This run uses the IHP SG13G2 PDK with a modified .lib file. The gates' delay, capacitance and power values were changed, so the results differ from those of the original IHP SG13G2. The other PDK files (.lef, .gds, wire RC) are unchanged.

$ cat src/rtl/cpu_multicycle_ctrl.sv
// Multi-cycle control FSM: sequences fetch/decode/execute over a shared ALU and
// unified memory port, with memory-ready stalls, a retire pulse and a sticky trap.
module cpu_multicycle_ctrl #(
  parameter logic [3:0] RESET_STATE = 4'd0
) (
  input  logic       clk,
  input  logic       reset,
  input  logic [5:0] opcode,
  input  logic [5:0] funct,
  input  logic       alu_zero,
  input  logic       mem_ready,
  output logic       pc_write,
  output logic       ir_write,
  output logic       iord,
  output logic       mem_read,
  output logic       mem_write,
  output logic       reg_write,
  output logic       reg_dst,
  output logic       mem_to_reg,
  output logic       alu_src_a,
  output logic [1:0] alu_src_b,
  output logic [3:0] alu_ctrl,
  output logic       imm_unsigned,
  output logic [1:0] pc_src,
  output logic       instr_done,
  output logic       trap,
  output logic [3:0] state
);

  typedef enum logic [3:0] {
    S_FETCH = 4'd0, S_DECODE = 4'd1, S_MEM_ADDR = 4'd2, S_MEM_RD = 4'd3,
    S_MEM_WB = 4'd4, S_MEM_WR = 4'd5, S_R_EXEC = 4'd6, S_R_WB = 4'd7,
    S_BRANCH = 4'd8, S_JUMP = 4'd9, S_I_EXEC = 4'd10, S_I_WB = 4'd11,
    S_TRAP = 4'd12
  } state_e;

  localparam logic [3:0] ALU_AND = 4'b0000, ALU_OR  = 4'b0001, ALU_ADD = 4'b0010,
                         ALU_SUB = 4'b0110, ALU_SLT = 4'b0111, ALU_NOR = 4'b1100;

  state_e     r_state, w_next, w_st;
  logic       w_r_legal;
  logic [3:0] w_r_alu, w_i_alu;
  logic       w_i_uns;

  always_comb begin
    w_r_legal = 1'b1;
    w_r_alu   = ALU_ADD;
    case (funct)
      6'h20: w_r_alu = ALU_ADD;
      6'h22: w_r_alu = ALU_SUB;
      6'h24: w_r_alu = ALU_AND;
      6'h25: w_r_alu = ALU_OR;
      6'h27: w_r_alu = ALU_NOR;
      6'h2A: w_r_alu = ALU_SLT;
      default: w_r_legal = 1'b0;
    endcase
  end

  always_comb begin
    w_i_alu = ALU_ADD;
    w_i_uns = 1'b0;
    case (opcode)
      6'h0A: w_i_alu = ALU_SLT;
      6'h0C: begin w_i_alu = ALU_AND; w_i_uns = 1'b1; end
      6'h0D: begin w_i_alu = ALU_OR;  w_i_uns = 1'b1; end
      default: w_i_alu = ALU_ADD;
    endcase
  end

  always_comb begin
    w_next = S_TRAP;
    case (r_state)
      S_FETCH:    w_next = mem_ready ? S_DECODE : S_FETCH;
      S_DECODE:
        case (opcode)
          6'h00:                      w_next = w_r_legal ? S_R_EXEC : S_TRAP;
          6'h23, 6'h2B:               w_next = S_MEM_ADDR;
          6'h04, 6'h05:               w_next = S_BRANCH;
          6'h02:                      w_next = S_JUMP;
          6'h08, 6'h0A, 6'h0C, 6'h0D: w_next = S_I_EXEC;
          default:                    w_next = S_TRAP;
        endcase
      S_MEM_ADDR: w_next = (opcode == 6'h23) ? S_MEM_RD :
                           (opcode == 6'h2B) ? S_MEM_WR : S_TRAP;
      S_MEM_RD:   w_next = mem_ready ? S_MEM_WB : S_MEM_RD;
      S_MEM_WB:   w_next = S_FETCH;
      S_MEM_WR:   w_next = mem_ready ? S_FETCH : S_MEM_WR;
      S_R_EXEC:   w_next = S_R_WB;
      S_R_WB:     w_next = S_FETCH;
      S_BRANCH:   w_next = S_FETCH;
      S_JUMP:     w_next = S_FETCH;
      S_I_EXEC:   w_next = S_I_WB;
      S_I_WB:     w_next = S_FETCH;
      default:    w_next = S_TRAP;
    endcase
  end

  always_ff @(posedge clk) begin
    if (reset) r_state <= state_e'(RESET_STATE);
    else       r_state <= w_next;
  end

  // While reset is high the strobes look like FETCH, but nothing is written.
  assign w_st = reset ? S_FETCH : r_state;

  always_comb begin
    pc_write = 1'b0; ir_write = 1'b0; iord = 1'b0; mem_read = 1'b0;
    mem_write = 1'b0; reg_write = 1'b0; reg_dst = 1'b0; mem_to_reg = 1'b0;
    alu_src_a = 1'b0; alu_src_b = 2'b00; alu_ctrl = ALU_AND;
    imm_unsigned = 1'b0; pc_src = 2'b00; instr_done = 1'b0; trap = 1'b0;
    case (w_st)
      S_FETCH: begin
        mem_read  = 1'b1;
        alu_src_b = 2'b01;
        alu_ctrl  = ALU_ADD;
        pc_write  = mem_ready & ~reset;
        ir_write  = mem_ready & ~reset;
      end
      S_DECODE: begin
        alu_src_b = 2'b11;
        alu_ctrl  = ALU_ADD;
      end
      S_MEM_ADDR: begin
        alu_src_a = 1'b1;
        alu_src_b = 2'b10;
        alu_ctrl  = ALU_ADD;
      end
      S_MEM_RD: begin
        mem_read = 1'b1;
        iord     = 1'b1;
      end
      S_MEM_WB: begin
        reg_write  = 1'b1;
        mem_to_reg = 1'b1;
        instr_done = 1'b1;
      end
      S_MEM_WR: begin
        mem_write  = 1'b1;
        iord       = 1'b1;
        instr_done = mem_ready;
      end
      S_R_EXEC: begin
        alu_src_a = 1'b1;
        alu_ctrl  = w_r_alu;
      end
      S_R_WB: begin
        reg_write  = 1'b1;
        reg_dst    = 1'b1;
        alu_ctrl   = w_r_alu;
        instr_done = 1'b1;
      end
      S_BRANCH: begin
        alu_src_a  = 1'b1;
        alu_ctrl   = ALU_SUB;
        pc_src     = 2'b01;
        pc_write   = ((opcode == 6'h04) & alu_zero) | ((opcode == 6'h05) & ~alu_zero);
        instr_done = 1'b1;
      end
      S_JUMP: begin
        pc_src     = 2'b10;
        pc_write   = 1'b1;
        instr_done = 1'b1;
      end
      S_I_EXEC: begin
        alu_src_a    = 1'b1;
        alu_src_b    = 2'b10;
        alu_ctrl     = w_i_alu;
        imm_unsigned = w_i_uns;
      end
      S_I_WB: begin
        reg_write    = 1'b1;
        alu_ctrl     = w_i_alu;
        imm_unsigned = w_i_uns;
        instr_done   = 1'b1;
      end
      S_TRAP:  trap = 1'b1;
      default: trap = 1'b0;
    endcase
  end

  assign state = r_state;

endmodule

$ cat config.mk
export PLATFORM = ihp-sg13g2
export DESIGN_NAME = cpu_multicycle_ctrl
export DESIGN_NICKNAME = d
export VERILOG_FILES = /design/src/rtl/cpu_multicycle_ctrl.sv
export SDC_FILE = /design/constraint.sdc
export NUM_CORES = 1
export LEC_CHECK = 0
export ABC_AREA = 1
export BUFFER_PORTS_ARGS = -buffer_cell sg13g2_buf_4
export CORE_AREA = 18 18 81 84
export DETAILED_ROUTE_END_ITERATION = 10
export DIE_AREA = 0 0 99 102
export LIB_FILES = /design/modified/sg13g2_stdcell_typ_1p20V_25C.lib
export SLEW_MARGIN = 20
export SYNTH_ARGS = -nofsm -noshare
export SYNTH_HDL_FRONTEND = slang
export SYNTH_SLANG_ARGS = --single-unit
$ cat constraint.sdc
create_clock -name clk -period 1.4 [get_ports clk]
set_clock_uncertainty 0.1 [all_clocks]
set_input_delay 0 -clock clk [delete_from_list [all_inputs] [get_ports clk]]
set_output_delay 0 -clock clk [all_outputs]
set_load 0.03 [all_outputs]
$ cat ihp-sg13g2_excerpts/config.mk
# Some lines of ihp-sg13g2/config.mk
# A value set with ?= is a default, which the design's own settings replace.
export DONT_USE_CELLS += \
sg13g2_lgcp_1 \
sg13g2_sighold \
sg13g2_slgcp_1 \
sg13g2_dfrbp_2
export IO_PLACER_V ?= Metal2
export IO_PLACER_H ?= Metal3
export CORE_MARGIN ?= 17.5
export PLACE_DENSITY ?= 0.65
export MIN_ROUTING_LAYER    ?= Metal2
export MAX_ROUTING_LAYER    ?= Metal5
$ cat ihp-sg13g2_excerpts/tech.lef
# Some lines of ihp-sg13g2/lef/sg13g2_tech.lef
LAYER Metal1
  TYPE ROUTING ;
  DIRECTION HORIZONTAL ;
  PITCH 0.42 ;
  WIDTH 0.16 ;
END Metal1
LAYER Metal2
  TYPE ROUTING ;
  DIRECTION VERTICAL ;
  PITCH 0.48 ;
  WIDTH 0.20 ;
END Metal2
LAYER Metal3
  TYPE ROUTING ;
  DIRECTION HORIZONTAL ;
  PITCH 0.42 ;
  WIDTH 0.20 ;
END Metal3
LAYER Metal4
  TYPE ROUTING ;
  DIRECTION VERTICAL ;
  PITCH 0.48 ;
  WIDTH 0.20 ;
END Metal4
LAYER Metal5
  TYPE ROUTING ;
  DIRECTION HORIZONTAL ;
  PITCH 0.42 ;
  WIDTH 0.20 ;
END Metal5
# Some lines of ihp-sg13g2/lef/sg13g2_stdcell.lef
SITE CoreSite
  CLASS CORE ;
  SIZE 0.48 BY 3.78 ;
END CoreSite
$ cat ihp-sg13g2_excerpts/setRC.tcl
# Some lines of ihp-sg13g2/setRC.tcl
# kohm/um and pF/um, for estimates until the routed wires are extracted.
set_layer_rc -layer Metal2 -resistance 2.53519E-03 -capacitance 1.69121E-04
set_layer_rc -layer Metal3 -resistance 1.54329E-03 -capacitance 1.82832E-04
set_layer_rc -layer Metal4 -resistance 6.31424E-04 -capacitance 1.66454E-04
set_layer_rc -layer Metal5 -resistance 6.84051E-04 -capacitance 8.57431E-05
set_wire_rc -signal -resistance 2.07259E-03 -capacitance 1.73072E-04
set_wire_rc -clock -resistance 2.48603E-03 -capacitance 1.44812E-04
$ cat ihp-sg13g2_excerpts/modified/cells.lib
/* modified .lib (not the original values) */
/* An excerpt, not the whole library; the values are the modified ones that the flow read. It holds,
   for a selection of cell families, the type with the most instances after synthesis of the first
   run. It also covers part of the worst setup path after layout of the first run. Some of that
   path's arcs have their delay table, with only the index points near the path's slews and loads.
   Of an arc's conditions, only those that set its delay on the path are kept. Further tables are
   examples, with their first few index points only. Other cells, attributes and tables are omitted.
   */
/* /design/modified/sg13g2_stdcell_typ_1p20V_25C.lib (modified) */
library (sg13g2_stdcell_typ_1p20V_25C) {
  delay_model : table_lookup;
  capacitive_load_unit (1,pf);
  leakage_power_unit : "1pW";
  time_unit : "1ns";
  voltage_unit : "1V";
  input_threshold_pct_fall : 50;
  input_threshold_pct_rise : 50;
  nom_voltage : 1.2;
  output_threshold_pct_fall : 50;
  output_threshold_pct_rise : 50;
  slew_lower_threshold_pct_fall : 20;
  slew_lower_threshold_pct_rise : 20;
  slew_upper_threshold_pct_fall : 80;
  slew_upper_threshold_pct_rise : 80;
  power_lut_template (POWER_7x7ds1) {
    variable_1 : input_transition_time;
    variable_2 : total_output_net_capacitance;
  }
  lu_table_template (TIMING_DELAY_7x7ds1) {
    variable_1 : input_net_transition;
    variable_2 : total_output_net_capacitance;
  }
  power_lut_template (passive_POWER_7x1ds1) {
    variable_1 : input_transition_time;
  }
  cell (sg13g2_a21oi_1) {
    area : 9.072;
    cell_leakage_power : 105.319;
    pin (Y) {
      direction : "output";
      function : "!((A1*A2)+B1)";
      timing () {
        related_pin : "B1";
        timing_sense : negative_unate;
        timing_type : combinational;
        when : "(A1 * !A2)";
        cell_fall (TIMING_DELAY_7x7ds1) {
          index_1 ("0.0186, 0.0966, 0.174");
          index_2 ("0.001, 0.0234");
          values ( \
            "0.0233742, 0.0780708", \
            "0.0462509, 0.126549", \
            "0.0584245, 0.16277" \
          );
        }
      }
    }
    pin (A1) {
      direction : "input";
      capacitance : 0.00298378;
    }
    pin (A2) {
      direction : "input";
      capacitance : 0.003019;
    }
    pin (B1) {
      direction : "input";
      capacitance : 0.00284951;
    }
  }
  cell (sg13g2_and2_1) {
    area : 9.072;
    cell_leakage_power : 165.132;
    pin (X) {
      direction : "output";
      function : "(A*B)";
      timing () {
        related_pin : "A";
        timing_sense : positive_unate;
        timing_type : combinational;
        cell_rise (TIMING_DELAY_7x7ds1) {
          index_1 ("0.0186, 0.0966, 0.174");
          index_2 ("0.001, 0.0234, 0.039");
          values ( \
            "0.0570158, 0.116171, 0.153755", \
            "0.084699, 0.144691, 0.18221", \
            "0.102865, 0.163568, 0.201281" \
          );
        }
      }
    }
    pin (A) {
      direction : "input";
      capacitance : 0.00188149;
    }
    pin (B) {
      direction : "input";
      capacitance : 0.00187673;
    }
  }
  cell (sg13g2_buf_4) {
    area : 14.5152;
    pin (X) {
      direction : "output";
      function : "A";
      timing () {
        related_pin : "A";
        timing_sense : positive_unate;
        timing_type : combinational;
        cell_rise (TIMING_DELAY_7x7ds1) {
          index_1 ("0.0186, 0.0966");
          index_2 ("0.001, 0.0936");
          values ( \
            "0.0729886, 0.150866", \
            "0.115939, 0.195035" \
          );
        }
      }
    }
    pin (A) {
      direction : "input";
      capacitance : 0.00299874;
    }
  }
  cell (sg13g2_buf_8) {
    area : 23.5872;
    cell_leakage_power : 533.371;
    pin (X) {
      direction : "output";
      function : "A";
    }
    pin (A) {
      direction : "input";
      capacitance : 0.00693828;
    }
  }
  cell (sg13g2_dfrbpq_1) {
    area : 48.9888;
    cell_leakage_power : 643.25;
    pin (Q) {
      direction : "output";
      function : "IQ";
      timing () {
        related_pin : "CLK";
        timing_sense : non_unate;
        timing_type : rising_edge;
        cell_rise (TIMING_DELAY_7x7ds1) {
          index_1 ("0.0186, 0.0966");
          index_2 ("0.001, 0.0234");
          values ( \
            "0.157875, 0.223772", \
            "0.195822, 0.262299" \
          );
        }
      }
    }
    pin (CLK) {
      direction : "input";
      capacitance : 0.00193878;
      internal_power () {
        rise_power (passive_POWER_7x1ds1) {
          index_1 ("0.0186, 0.0966, 0.174");
          values ( \
            "0.0121515, 0.0117266, 0.0117556" \
          );
        }
      }
    }
    pin (D) {
      direction : "input";
      capacitance : 0.000993734;
    }
    pin (RESET_B) {
      direction : "input";
      capacitance : 0.00356066;
    }
    ff (IQ,IQN) {
      clear : "RESET_B'";
      clocked_on : "CLK";
      next_state : "D";
    }
  }
  cell (sg13g2_inv_1) {
    area : 5.4432;
    cell_leakage_power : 57.3329;
    pin (Y) {
      direction : "output";
      function : "!(A)";
      timing () {
        related_pin : "A";
        timing_sense : negative_unate;
        timing_type : combinational;
        cell_fall (TIMING_DELAY_7x7ds1) {
          index_1 ("0.0186, 0.0966, 0.174");
          index_2 ("0.001, 0.0234");
          values ( \
            "0.0180943, 0.0656549", \
            "0.0361126, 0.107244", \
            "0.0458702, 0.138224" \
          );
        }
      }
      internal_power () {
        related_pin : "A";
        rise_power (POWER_7x7ds1) {
          index_1 ("0.0186, 0.0966");
          index_2 ("0.001, 0.0234");
          values ( \
            "0.00179168, 0.00230399", \
            "0.00179115, 0.0020188" \
          );
        }
      }
    }
    pin (A) {
      direction : "input";
      capacitance : 0.00263805;
    }
  }
  cell (sg13g2_nand2_1) {
    area : 7.2576;
    cell_leakage_power : 86.9328;
    pin (Y) {
      direction : "output";
      function : "!(A*B)";
      timing () {
        related_pin : "B";
        timing_sense : negative_unate;
        timing_type : combinational;
        cell_fall (TIMING_DELAY_7x7ds1) {
          index_1 ("0.0186, 0.0966, 0.174, 0.3294");
          index_2 ("0.001, 0.0234");
          values ( \
            "0.0420731, 0.15381", \
            "0.0716333, 0.198072", \
            "0.0887654, 0.235631", \
            "0.1108, 0.297103" \
          );
        }
      }
    }
    pin (A) {
      direction : "input";
      capacitance : 0.00265506;
    }
    pin (B) {
      direction : "input";
      capacitance : 0.00273987;
    }
  }
  cell (sg13g2_nor2_1) {
    area : 7.2576;
    cell_leakage_power : 74.6312;
    pin (Y) {
      direction : "output";
      function : "!(A+B)";
      internal_power () {
        related_pin : "B";
        rise_power (POWER_7x7ds1) {
          index_1 ("0.0186, 0.0966, 0.174");
          index_2 ("0.001, 0.0234");
          values ( \
            "0.00231879, 0.0027525", \
            "0.0022322, 0.00248956", \
            "0.00239216, 0.0024666" \
          );
        }
      }
    }
    pin (A) {
      direction : "input";
      capacitance : 0.00249336;
    }
    pin (B) {
      direction : "input";
      capacitance : 0.00239363;
    }
  }
  cell (sg13g2_nor4_2) {
    area : 21.7728;
    pin (Y) {
      direction : "output";
      function : "!(A+B+C+D)";
      timing () {
        related_pin : "C";
        timing_sense : negative_unate;
        timing_type : combinational;
        cell_rise (TIMING_DELAY_7x7ds1) {
          index_1 ("0.0186, 0.0966");
          index_2 ("0.001, 0.0468");
          values ( \
            "0.0841704, 0.337186", \
            "0.105952, 0.361219" \
          );
        }
      }
    }
    pin (A) {
      direction : "input";
      capacitance : 0.00472228;
    }
    pin (B) {
      direction : "input";
      capacitance : 0.00468807;
    }
    pin (C) {
      direction : "input";
      capacitance : 0.00465109;
    }
    pin (D) {
      direction : "input";
      capacitance : 0.00453786;
    }
  }
  cell (sg13g2_o21ai_1) {
    area : 9.072;
    cell_leakage_power : 87.3816;
    pin (Y) {
      direction : "output";
      function : "!((A1+A2)*B1)";
      timing () {
        related_pin : "B1";
        timing_sense : negative_unate;
        timing_type : combinational;
        when : "(!A1 * A2)";
        cell_rise (TIMING_DELAY_7x7ds1) {
          index_1 ("0.0186, 0.0966");
          index_2 ("0.001, 0.0234, 0.039");
          values ( \
            "0.0262113, 0.103863, 0.156151", \
            "0.049992, 0.147256, 0.200681" \
          );
        }
      }
    }
    pin (A1) {
      direction : "input";
      capacitance : 0.00266352;
    }
    pin (A2) {
      direction : "input";
      capacitance : 0.00263907;
    }
    pin (B1) {
      direction : "input";
      capacitance : 0.00253561;
    }
  }
  cell (sg13g2_or4_1) {
    area : 14.5152;
    cell_leakage_power : 75.7065;
    pin (X) {
      direction : "output";
      function : "(A+B+C+D)";
      timing () {
        related_pin : "A";
        timing_sense : positive_unate;
        timing_type : combinational;
        cell_rise (TIMING_DELAY_7x7ds1) {
          index_1 ("0.0186, 0.0966");
          index_2 ("0.001, 0.0234");
          values ( \
            "0.064848, 0.131703", \
            "0.106205, 0.172913" \
          );
        }
      }
    }
    pin (A) {
      direction : "input";
      capacitance : 0.00261373;
    }
    pin (B) {
      direction : "input";
      capacitance : 0.00252212;
    }
    pin (C) {
      direction : "input";
      capacitance : 0.00248903;
    }
    pin (D) {
      direction : "input";
      capacitance : 0.00240611;
    }
  }
  cell (sg13g2_tiehi) {
    area : 7.2576;
    cell_leakage_power : 46.4529;
    pin (L_HI) {
      direction : "output";
      function : "1";
    }
  }
}
# results with the modified .lib
* Word level (Yosys, flattened, before mapping)
Index checks and enable logic that the tools add are counted.
** Word-level totals
- Input bits :: 16
- Bits in registers :: 4
- Logic and storage cells :: 91
- Output and inout bits :: 24
** Cells by class
- Bitwise operators :: 6
- Muxes and demuxes :: 28
- Reductions and logical operators :: 18
- Equal/unequal tests :: 38
** Operator list (number)
- 6-bit == test (second input constant) :: 8
- 4-bit one-hot mux with 5 select lines :: 2
- 4-bit == test (second input constant) :: 9
- 4-bit by 3-bit == test with 1-bit output (second input constant) :: 8
- 4-bit one-hot mux with 8 select lines :: 1
- 6-bit by 4-bit == test with 1-bit output (second input constant) :: 4
- 4-bit by 2-bit == test with 1-bit output (second input constant) :: 4
- 4-bit two-way mux :: 4
- 4-bit one-hot mux with 4 select lines :: 1
- 2-bit OR reduction :: 8
- 1-bit two-way mux :: 13
- 6-bit by 3-bit == test with 1-bit output (second input constant) :: 2
- 5-bit OR reduction :: 2
- 3-bit one-hot mux with 3 select lines :: 1
- 4-bit by 1-bit == test with 1-bit output (second input constant) :: 2
- 4-bit logical NOT :: 2
- 4-bit OR reduction :: 2
- 6-bit by 2-bit == test with 1-bit output (second input constant) :: 1
- 6-bit logical NOT :: 1
- 3-bit two-way mux :: 2
- 2-bit one-hot mux with 3 select lines :: 1
- 3-bit OR reduction :: 2
- 6-bit OR reduction :: 1
- 2-bit one-hot mux with 2 select lines :: 1
- other kinds (5) :: 8

* Logic depth before layout (Yosys ltp)
Gate-level depths: netlist of the first run.
- Depth after elaboration :: 6
- Gate-level depth with buffers :: 12
- Gate-level depth less buffers :: 12

* Worst setup path before layout of the first run
Ideal clock, no wire load.
- Path kind :: reg-to-output
- From :: reg r_state[1] (netlist: state[1])
- To :: out alu_ctrl[0]
- Path buffers :: 1
- Setup slack :: 0.236 ns
- Stages on the path, launching flop included :: 8
- Arrival :: 1.064 ns
- Data required time :: 1.300 ns
- Path through :: dfrbpq_1 buf_8 nand2_1 nor2_2 inv_1 nor2_1 a21oi_1 o21ai_1
** On the way
- Longest elaborated chain between the ends :: 4
- Elaborated cells between the ends (all ways) :: 13
- Those cells by class :: eq/ne: 7; mux: 2; reduce/logical: 4
** RTL lines
- from (decl) :: RTL line 40 : state_e r_state, w_next, w_st;
- from (signal assigned) :: RTL line 99 : if (reset) r_state <= state_e'(RESET_STATE);
- from (signal assigned) :: RTL line 100 : else r_state <= w_next;
- 4-bit two-way mux * :: RTL line 104 : assign w_st = reset ? S_FETCH : r_state;
- 4-bit by 2-bit == test with 1-bit output, or another cell as far along :: RTL line 111 : case (w_st)
- 3-bit OR reduction (no line) or 2-bit OR reduction (tied branches)
- 4-bit one-hot mux with 4 select lines * :: RTL line 111
- to (decl) :: RTL line 22 : output logic [3:0] alu_ctrl,
Mark *: on every way between the ends. The rest lies on a longest branch, timed or not.

* Worst setup path after layout of the first run
Same ends and word-level chain as after synthesis.

* Use of the excerpt's cells after synthesis of the first run
** Instances and area
- inv_1 :: number 28, area of all instances 152.4 um^2
- nor2_1 :: number 27, area of all instances 196.0 um^2
- nand2_1 :: number 14, area of all instances 101.6 um^2
- a21oi_1 :: number 12, area of all instances 108.9 um^2
- o21ai_1 :: number 6, area of all instances 54.4 um^2
- dfrbpq_1 :: number 4, area of all instances 196.0 um^2
- buf_8 :: number 2, area of all instances 47.2 um^2
- and2_1 :: number 2, area of all instances 18.1 um^2
- nor4_2 :: number 1, area of all instances 21.8 um^2
- or4_1 :: number 1, area of all instances 14.5 um^2
- tiehi :: number 1, area of all instances 7.3 um^2
- other types (10) :: number 50, area of all instances 489.9 um^2
- total :: number 148, area of all instances 1408.0 um^2

* Worst setup path after layout of the first run, arc by arc
With extracted wires. A load is pins plus wire; the timer also models wire resistance, so a delay can differ from the table's value at that load.
** Start of the path
- Path kind :: reg-to-output
- Launch clock arrival :: 0.1383 ns
** Arc by arc
- dfrbpq_1 :: arc CLK -> Q, edges rise -> rise, input wire delay 0.0000 ns, input transition 0.0325 ns, fanout 2, load 0.0081 pF, arc delay 0.1854 ns, output arrival 0.3237 ns
- buf_1 :: arc A -> X, edges rise -> rise, input wire delay 0.0001 ns, input transition 0.0431 ns, fanout 8, load 0.0306 pF, arc delay 0.1503 ns, output arrival 0.4741 ns
- nand2_1 :: arc B -> Y, edges rise -> fall, input wire delay 0.0004 ns, input transition 0.1345 ns, fanout 2, load 0.0116 pF, arc delay 0.1445 ns, output arrival 0.6189 ns
- nor2_2 :: arc A -> Y, edges fall -> rise, input wire delay 0.0001 ns, input transition 0.1042 ns, fanout 3, load 0.0113 pF, arc delay 0.0906 ns, output arrival 0.7097 ns
- inv_1 :: arc A -> Y, edges rise -> fall, input wire delay 0.0001 ns, input transition 0.0689 ns, fanout 2, load 0.0093 pF, arc delay 0.0530 ns, output arrival 0.7628 ns
- nor4_2 :: arc C -> Y, edges fall -> rise, input wire delay 0.0001 ns, input transition 0.0392 ns, fanout 2, load 0.0094 pF, arc delay 0.1363 ns, output arrival 0.8992 ns
- a21oi_1 :: arc B1 -> Y, edges rise -> fall, input wire delay 0.0001 ns, input transition 0.1349 ns, fanout 1, load 0.0034 pF, arc delay 0.0620 ns, output arrival 0.9612 ns
- o21ai_1 :: arc B1 -> Y, edges fall -> rise, input wire delay 0.0000 ns, input transition 0.0515 ns, fanout 1, load 0.0046 pF, arc delay 0.0500 ns, output arrival 1.0113 ns
- buf_4 :: arc A -> X, edges rise -> rise, input wire delay 0.0000 ns, input transition 0.0840 ns, fanout 1, load 0.0340 pF, arc delay 0.1368 ns, output arrival 1.1482 ns
** At the end point
- Arrival :: 1.1488 ns
- Data required time :: 1.3000 ns
- Setup slack :: 0.1512 ns

# results with the modified .lib
==> results of run 1 <==
-- layer usage --
metal | global-route usage [%] | up-vias
Metal4 | 0 | 0
Metal2 | 14.20 | 483
Metal1 | - | 556
Metal3 | 8.733 | 23
Metal5 | 0 | -
-- synthesized netlist by cell type, types with 3 or more instances --
cell and count:
inv_1 28, nor2_1 27, nand2_1 14, nor3_1 14
a21oi_1 12, nor2b_1 9, nand3_1 7, nor2_2 6
o21ai_1 6, dfrbpq_1 4, nor2b_2 4, nor4_1 4
inv_2 3
-- cells by family (layout without fill, tap and decap cells) --
logic type / count (synthesis) / after routing
simple gates: 91 / 91
flops: 4 / 4
other cells: 1 / 4
buf+inv: 33 / 75
compound gates: 19 / 19
-- final cells by class --
| type | count | area [sq um] |
|---|---|---|
| clock buffers | 3 | 27.22 |
| fillers | 274 | 2019 |
| inverters | 31 | 174.2 |
| multi-input cells | 110 | 983.4 |
| flip-flops and latches | 4 | 196.0 |
| tie cells | 4 | 29.03 |
| repair buffers | 41 | 580.6 |
-- power by group through the flow --
stage | combinational [W] | sequential, W | clock [W]
6_report | 0.000158 | 0.000185 | 0.0000636
5_1_grt | 0.000173 | 0.000185 | 0.0000753
4_1_cts | 0.000159 | 0.000184 | 0.0000666
3_5_place_dp | 0.000158 | 0.000186 | 0
3_3_place_gp | 0.000158 | 0.000186 | 0
2_1_floorplan | 0.0000821 | 0.000191 | 0
-- worst max path at each step --
stage,slack (ns),startpoint,endpoint
floorplan,0.24,state[1],alu_ctrl[0]
global placement,0.31,state[1],state[2]
detailed placement,0.29,state[1],state[2]
CTS,0.14,state[1],alu_ctrl[0]
global route,0.03,state[1],alu_ctrl[0]
finish,0.15,state[1],alu_ctrl[0]
-- critical path: cells and delay by family (launching register included) --
kind                   cells  cell delay (ns)
flip-flops                 1             0.19
buffers and inverters      3             0.34
AND/OR/NAND/NOR            3             0.37
AO/OA/AOI/OAI              2             0.11
-- metrics by stage --
step / utilization [%] / total power [W] / hold WS [ns] / cells / cell area, sq um
6_report: 49.64 / 0.0004062 / 0.03884 / 193 / 1990
5_1_grt: 49.64 / 0.0004332 / 0.04327 / 193 / 1990
4_1_cts: 49.64 / 0.0004096 / 0.03497 / 193 / 1990
3_5_place_dp: 48.96 / 0.0003437 / 0.1592 / 190 / 1963
3_3_place_gp: 48.96 / 0.0003440 / 0.1514 / 190 / 1963
2_1_floorplan: - / 0.0002728 / 0.02066 / 151 / 1430
==> flow_metrics.py, run 1 <==
metrics = {
    "status": {
        "outcome": "completed",
    },
    "clock_tree": {
        "cts_max_level": 1,
        "cts_root_buf": "buf_2",
        "cts_num_sinks": 4,
        "clockBufferDepth": 2,
        "post_cts_hold_buffer_count": 0,
        "cts_setup_buffers": 0,
        "cts_buffers": 3,
        "cts_resized": 0,
        "clk_pin_slew_ns": 0.03,
        "clk_latency_ns": 0.14,
        "cts_tree": "done",
    },
    "synth": {
        "synth_compound_area_share_pct": 12.50,
        "synth_top_area_share_pct": 13.92,
        "yosysTopAreaCell": "dfrbpq_1",
        "syn_area_sq_um": 1408,
        "ys_seq_area_share_pct": 13.92,
        "ys.warnings.count": 1,
        "synthFlopType": "dfrbpq_1",
        "avgSynthCellArea_sq_um": 9.513,
        "synth_xor_xnor_area_share_pct": 0,
        "synth.area.top_cells": "dfrbpq_1, nor2_1, inv_1",
        "ys_ff_latch": 4,
        "synthMuxAreaShare_pct": 0,
        "yosys.cell_types.count": 21,
        "yosys.area_share.simple_pct": 57.35,
        "synth_comb_area_leader": "simple AND/OR/NAND/NOR gates",
        "synthCells": 148,
    },
    "grt": {
        "gr-total-overflow": 0,
        "grt_max_degree": 9,
        "antenna_found_initial": 0,
        "grtUsageTotal_pct": 5.601,
        "grt_pass1_vias": 1064,
        "grt_pass1_wl_um": 6422,
    },
    "route": {
        "routed_wl_um": 3847,
        "drt-initial-drc-count": 54,
        "wl_metal4_um": 97,
        "routed.top_layer": "Metal4",
        "drtPass1Iterations": 4,
        "drcViolationCount": 0,
        "wl_metal3_um": 1723,
        "wl_metal2_um": 2026,
        "vias": 1062,
        "avgRoutedWirePerCell_um": 19.93,
        "via_per_inst": 5.503,
        "ant_nets": 0,
    },
    "setup_path": {
        "worstPathMaxFanout": 8,
        "path_cells": "buf_1, nand2_1, nor2_2, inv_1, nor4_2, a21oi_1, o21ai_1, buf_4",
        "r2r_slack_ns": 0.25,
        "cp_slowest_stage_delay_ns": 0.19,
        "crit_path_end_kind": "output port",
        "r2r-start": "state[1]",
        "reg2reg_to": "state[2]",
        "ff2ff_path_depth": 8,
        "start_kind": "flip-flop",
        "arrival_ns": 1.15,
        "crit_path_top_delay_cell": "dfrbpq_1",
        "worstSetupPathType": "reg2out",
        "required_ns": 1.30,
    },
    "final_layout": {
        "nNetsFinal": 211,
        "area.growth.synth_to_final_pct": 41.37,
        "mostFrequentLayoutCells": "buf_4, inv_1, nor2_1",
        "drive_above_1_share_pct": 29.53,
        "layout_commonest_cell": "buf_4",
        "num_antenna_cells": 0,
        "largest_register_ffs": 4,
    },
    "power": {
        "switching_share_pct": 28.83,
        "power_leakage_nw": 108.7,
        "switchingPower_w": 0.0001171,
        "internal-power_w": 0.0002890,
        "vdd_drop_max_mv": 3.819,
        "power_frac_clock_pct": 15.7,
        "power_frac_comb_pct": 38.9,
        "p_seq_share_pct": 45.5,
        "power_density_nw_per_um2": 204.1,
    },
    "sta": {
        "slew_violations": 0,
        "tns_ns": 0,
        "drv_fanout": 0,
        "fmax_mhz": 800.8,
        "rsz0062_at_grt": "no",
        "slew_headroom_pct": 92.37,
        "fin_ws_ns": 0.1512,
        "setup_viol": 0,
        "fin_crit_sh_pct": 89.20,
        "hold_viol": 0,
        "tightest_slew_ns": 0.1913,
        "layout_min_cycle_time_ns": 1.249,
    },
    "die": {
        "initial_core_util_pct": 35.11,
        "die_area_sq_um": 10100,
        "io_pins": 40,
        "taps": 0,
        "die_w_um": 99,
        "chipHeight_um": 102,
        "rows": 17,
        "core_area_sq_um": 4010,
    },
    "hold_path": {
        "worstHoldEndpoint": "state[3]",
        "min_from": "reset",
        "hold_class": "in2reg",
        "holdPathStages": 3,
    },
    "placement": {
        "port_buffers": 39,
        "routabilityCongestion": 0.4970,
        "dp_hpwl_um": 3386,
        "pre_cts_ws_ns": 0.2905,
    },
    "flow_run": {
        "cap_violations": 0,
    },
}
Note: power is estimated with default switching activity, not from simulation.
==> run 2: changes to the inputs <==
- SETUP_SLACK_MARGIN: default -> 0.3
- SLEW_MARGIN: 20 -> default
# results with the modified .lib
==> run 2 against run 1 <==
  * Die area unchanged
  * Global-route usage is 0.25 points higher
  * Flip-flop and latch count is the same
  * Utilization grew 5.9 points
  * Critical path depth is 1 lower
  * Sequential power about the same
  * Wire length increased by 10%
  * Final cell count is 7.3% higher
  * Fmax is 15% higher
  * Count of clock-buffer cells in the layout did not move
  * Largest power group unchanged
  * First-iteration DRC count grew 80%
  * Total power is 6.5% higher
==> flow_metrics.py, run 2 (synthesis gave the netlist of run 1 again) <==
metrics = {
    "clock_tree": {
        "cts_max_level": 1,
        "cts_num_sinks": 4,
        "cts_tree": "done",
        "clk_pin_slew_ns": 0.04,
        "clk_latency_ns": 0.14,
        "clockBufferDepth": 2,
        "cts_root_buf": "buf_2",
        "cts_buffers": 3,
    },
    "sta": {
        "drv_fanout": 0,
        "fin_crit_sh_pct": 77.60,
        "tns_ns": 0,
        "hold_viol": 0,
        "slew_headroom_pct": 93.78,
        "rsz0062_at_grt": "yes",
        "worst_hold_slack_ns": 0.03811,
        "layout_min_cycle_time_ns": 1.086,
        "fin_ws_ns": 0.3135,
        "tightest_slew_ns": 0.1559,
        "slew_violations": 0,
        "fmax_mhz": 920.4,
        "setup_viol": 0,
    },
    "route": {
        "drt-initial-drc-count": 97,
        "routed_wl_um": 4248,
        "via_per_inst": 5.459,
        "drcViolationCount": 0,
        "drtPass1Iterations": 4,
        "ant_nets": 0,
        "avgRoutedWirePerCell_um": 20.52,
        "vias": 1130,
    },
    "die": {
        "chipHeight_um": 102,
        "taps": 0,
        "core_area_sq_um": 4010,
        "die_area_sq_um": 10100,
        "initial_core_util_pct": 35.11,
        "die_w_um": 99,
        "io_pins": 40,
        "rows": 17,
    },
    "grt": {
        "gr-total-overflow": 0,
        "grt_max_degree": 8,
        "grtUsageTotal_pct": 5.851,
        "grt_pass1_wl_um": 6588,
        "grt_pass1_vias": 1068,
        "antenna_found_initial": 0,
    },
    "final_layout": {
        "layout_commonest_cell": "buf_4",
        "area.growth.synth_to_final_pct": 58.12,
        "largest_register_ffs": 4,
        "nNetsFinal": 225,
        "mostFrequentLayoutCells": "buf_4, inv_1, nor2_1",
        "multi_input_area_sq_um": 1065,
        "seq_area_sq_um": 203.2,
        "num_antenna_cells": 0,
        "n_fill_cell": 251,
        "drive_above_1_share_pct": 41.06,
        "fin_area_sq_um": 2226,
    },
    "placement": {
        "dp_hpwl_um": 3509,
        "port_buffers": 39,
        "placed_cell_area_sq_um": 1981,
        "routabilityCongestion": 0.4749,
        "pre_cts_ws_ns": 0.3125,
    },
    "flow_run": {
        "cap_violations": 0,
    },
    "setup_path": {
        "critPathTopFamily": "buffers and inverters",
        "r2r-start": "state[1]",
        "crit_path_end_kind": "output port",
        "cp_slowest_stage_delay_ns": 0.21,
        "worstSetupPathType": "reg2out",
        "worstPathMaxFanout": 4,
        "start_kind": "flip-flop",
        "crit_path_top_delay_cell": "dfrbpq_2",
        "reg2reg_to": "state[1]",
        "ff2ff_path_depth": 10,
        "arrival_ns": 0.99,
        "required_ns": 1.30,
        "path_cells": "buf_1, nand2_2, buf_1, nor2_2, a21oi_1, nand3b_1, buf_4",
        "path_buf_inv": 3,
        "cpMostUsedCell": "buf_1",
        "r2r_slack_ns": 0.33,
    },
    "status": {
        "outcome": "completed",
    },
    "power": {
        "vdd_drop_max_mv": 2.011,
        "power_leakage_nw": 102.8,
        "power_density_nw_per_um2": 194.4,
        "p_total_w": 0.0004328,
    },
    "hold_path": {
        "holdPathStages": 4,
        "worstHoldEndpoint": "state[0]",
        "hold_class": "in2reg",
        "min_from": "opcode[2]",
    },
}
-- run 2: cell types whose count changed in the layout (fill, tap and decap cells not counted), sizes merged --
cell,previous run,this run
buf,44,57
dlygate4sd3,0,1
-- run 2: repair_timing --
item / in CTS / in global routing
endpoints found under the hold margin: 1 / 0
hold buffers: 1 / 0
pin swaps: 4 / 5
setup buffers: 6 / 7
gates resized for setup: 13 / 12
endpoints found under the setup margin: 8 / 13
gates cloned: 0 / 0
-- run 2: per-stage QoR --
| stage | std cells | util, % |
|---|---|---|
| final | 207 | 55.52 |
| after global routing | 207 | 55.52 |
| after CTS | 200 | 52.71 |
| after detailed placement | 190 | 49.41 |
| after global placement | 190 | 49.41 |
| after floorplan | 151 | - |
-- run 2: metal layers --
layer	wire length [um]	vias up	track usage (%)
Metal5	2	-	0
Metal4	118	2	0.3291
Metal3	1756	28	8.807
Metal2	2370	511	14.90
Metal1	-	589	-
-- run 2: worst register-to-register path, stage by stage (launching register included) --
cell      delay, ns
dfrbpq_2       0.20
buf_2          0.11
inv_2          0.03
nor2_2         0.08
inv_2          0.05
nor2_2         0.06
nor2b_2        0.11
and2_1         0.07
nor3_1         0.03
nor2b_2        0.08
nor2b_2        0.04
-- run 2: final cells by class --
| type | count | share of cell area (%) |
|---|---|---|
| clock buffers | 3 | 1.222 |
| inverters | 31 | 8.150 |
| multi-input cells | 110 | 47.84 |
| flip-flops and latches | 4 | 9.128 |
| tie cells | 4 | 1.304 |
| repair buffers | 55 | 32.36 |
-- run 2: how the worst max path moves through the flow --
stage               cells after the start     start           to
floorplan                               6  state[3]   instr_done
global placement                        8  state[1]  alu_ctrl[0]
detailed placement                      8  state[1]  alu_ctrl[0]
CTS                                     8  state[1]  alu_ctrl[0]
global route                            8  state[1]  alu_ctrl[0]
finish                                  7  state[2]   instr_done
-- run 2: where the power goes --
part | switching (W) | internal, W
sequential | 0.00000596 | 0.000181
clock | 0.0000286 | 0.0000388
combinational | 0.0000971 | 0.0000809
total | 0.000132 | 0.000301
==> run 3: changes to the inputs <==
- clock period: 1.4 -> 1.03 ns (I/O delays scaled with it)
# results with the modified .lib
==> run 3 against run 2 <==
  * The run now ends with setup timing unresolved
  * Global-route usage rose by 0.40 points
  * Sequential share of layout area fell by 1.3 points
  * Total power rose by 45%
  * Non-clock buffer count rose by 21
  * Count of clock-buffer cells in the layout did not move
  * Critical path depth did not move
  * Cell area rose by 16%
  * Largest power group is now combinational logic
  * Highest routed layer is now Metal4
==> flow_metrics.py, run 3 (synthesis gave the netlist of run 1 again) <==
metrics = {
    "clock_tree": {
        "clk_latency_ns": 0.13,
        "cts_max_level": 1,
        "cts_tree": "done",
        "cts_buffers": 3,
        "clk_pin_slew_ns": 0.03,
        "cts_root_buf": "buf_2",
        "cts_num_sinks": 4,
        "post_cts_hold_buffer_count": 0,
        "clockBufferDepth": 2,
    },
    "hold_path": {
        "min_from": "opcode[2]",
        "worstHoldEndpoint": "state[0]",
        "holdPathStages": 4,
        "hold_class": "in2reg",
    },
    "sta": {
        "layout_min_cycle_time_ns": 1.071,
        "fin_ws_ns": -0.04098,
        "fmax_mhz": 933.7,
        "rsz0062_at_grt": "yes",
        "fin_crit_sh_pct": 104.0,
        "tightest_slew_ns": 0.1645,
        "slew_violations": 0,
        "setup_viol": 10,
        "tns_ns": -0.1347,
        "hold_viol": 0,
        "slew_headroom_pct": 93.44,
        "worst_hold_slack_ns": 0.03200,
        "drv_fanout": 0,
    },
    "die": {
        "die_w_um": 99,
        "chipHeight_um": 102,
        "rows": 17,
        "core_area_sq_um": 4010,
        "taps": 0,
        "die_area_sq_um": 10100,
        "initial_core_util_pct": 35.11,
        "io_pins": 40,
    },
    "status": {
        "violations": "setup timing",
        "outcome": "finished, violations left",
    },
    "grt": {
        "grt_pass1_wl_um": 7149,
        "grt_pass1_vias": 1165,
        "antenna_found_initial": 0,
        "grtUsageTotal_pct": 6.247,
        "grt_max_degree": 7,
        "gr-total-overflow": 0,
    },
    "placement": {
        "place_inst": 194,
        "placed_cell_area_sq_um": 2070,
        "dp_hpwl_um": 3545,
        "port_buffers": 39,
        "routabilityCongestion": 0.4920,
        "pre_cts_ws_ns": 0.02964,
    },
    "route": {
        "drt-initial-drc-count": 142,
        "drcViolationCount": 0,
        "wl_metal4_um": 264,
        "ant_nets": 0,
        "routed_wl_um": 4731,
        "wl_metal2_um": 2610,
        "wl_metal3_um": 1857,
        "via_per_inst": 5.360,
        "avgRoutedWirePerCell_um": 20.75,
        "drtPass1Iterations": 4,
        "vias": 1222,
    },
    "setup_path": {
        "worstPathMaxFanout": 5,
        "ff2ff_path_depth": 8,
        "reg2reg_to": "state[2]",
        "crit_path_end_kind": "output port",
        "start_kind": "flip-flop",
        "r2r_slack_ns": 0,
        "r2r-start": "state[1]",
        "arrival_ns": 0.97,
        "worstSetupPathType": "reg2out",
        "required_ns": 0.93,
        "startpoint": "state[2]",
    },
    "final_layout": {
        "area.growth.synth_to_final_pct": 83.89,
        "n_fill_cell": 226,
        "stdcell_count": 228,
        "largest_register_ffs": 4,
        "fin_area_sq_um": 2589,
        "mostFrequentLayoutCells": "buf_4, buf_1, nor2_2",
        "layout_commonest_cell": "buf_4",
        "num_antenna_cells": 0,
        "nNetsFinal": 246,
        "drive_above_1_share_pct": 51.75,
    },
    "flow_run": {
        "cap_violations": 0,
    },
    "power": {
        "power_leakage_nw": 91.89,
        "vdd_drop_max_mv": 3.760,
        "power_density_nw_per_um2": 242.1,
    },
}
## run 3: metrics by stage
| stage | power (W) | utilization [%] |
|---|---|---|
| after floorplan | 0.0003828 | - |
| after global placement | 0.0004801 | 51.63 |
| after detailed placement | 0.0004826 | 51.63 |
| after CTS | 0.0006018 | 60.27 |
| after global routing | 0.0006602 | 64.57 |
| final | 0.0006269 | 64.57 |
## run 3: per-layer routing
metal	share of wire, %	global-route usage [%]	up-vias
Metal3	39	9.327	53
Metal4	5.6	0	0
Metal1	-	-	632
Metal5	0	0	-
Metal2	55	16.36	537
## run 3: final cells by class
class / instances / area [sq um] / share of cell area [%]
multi-input combinational: 110 / 1132 / 43.73
timing repair buffer: 76 / 992.5 / 38.33
inverter: 31 / 205.0 / 7.919
sequential: 4 / 203.2 / 7.849
tie: 4 / 29.03 / 1.121
clock buffer: 3 / 27.22 / 1.051
## run 3: critical path, stage by stage (launching register included)
cell      delay [ns]
dfrbpq_2        0.20
inv_4           0.03
nand2_2         0.05
buf_1           0.13
nor2_2          0.09
a21oi_1         0.09
nand3b_1        0.13
buf_4           0.13
## run 3: repair_timing
action / 4_1_cts / 5_1_grt
cloned: 0 / 0
resized for setup: 29 / 20
endpoints found under the setup margin: 24 / 25
pin swaps: 11 / 12
setup buffers: 19 / 12
## run 3: worst max path at each step
stage,end,slack [ns],depth (start not counted)
3_5_place_dp,pc_write,0.03,7
5_1_grt,instr_done,-0.12,7
6_report,instr_done,-0.04,7
3_3_place_gp,state[2],0.06,6
2_1_floorplan,state[1],0.03,10
4_1_cts,alu_ctrl[0],-0.03,7
## run 3: where the power goes
group / switching, W / internal [W] / total [W]
Clock: 0.0000288 / 0.0000525 / 0.0000814
Combinational: 0.000151 / 0.000141 / 0.000293
Sequential: 0.00000582 / 0.000247 / 0.000253
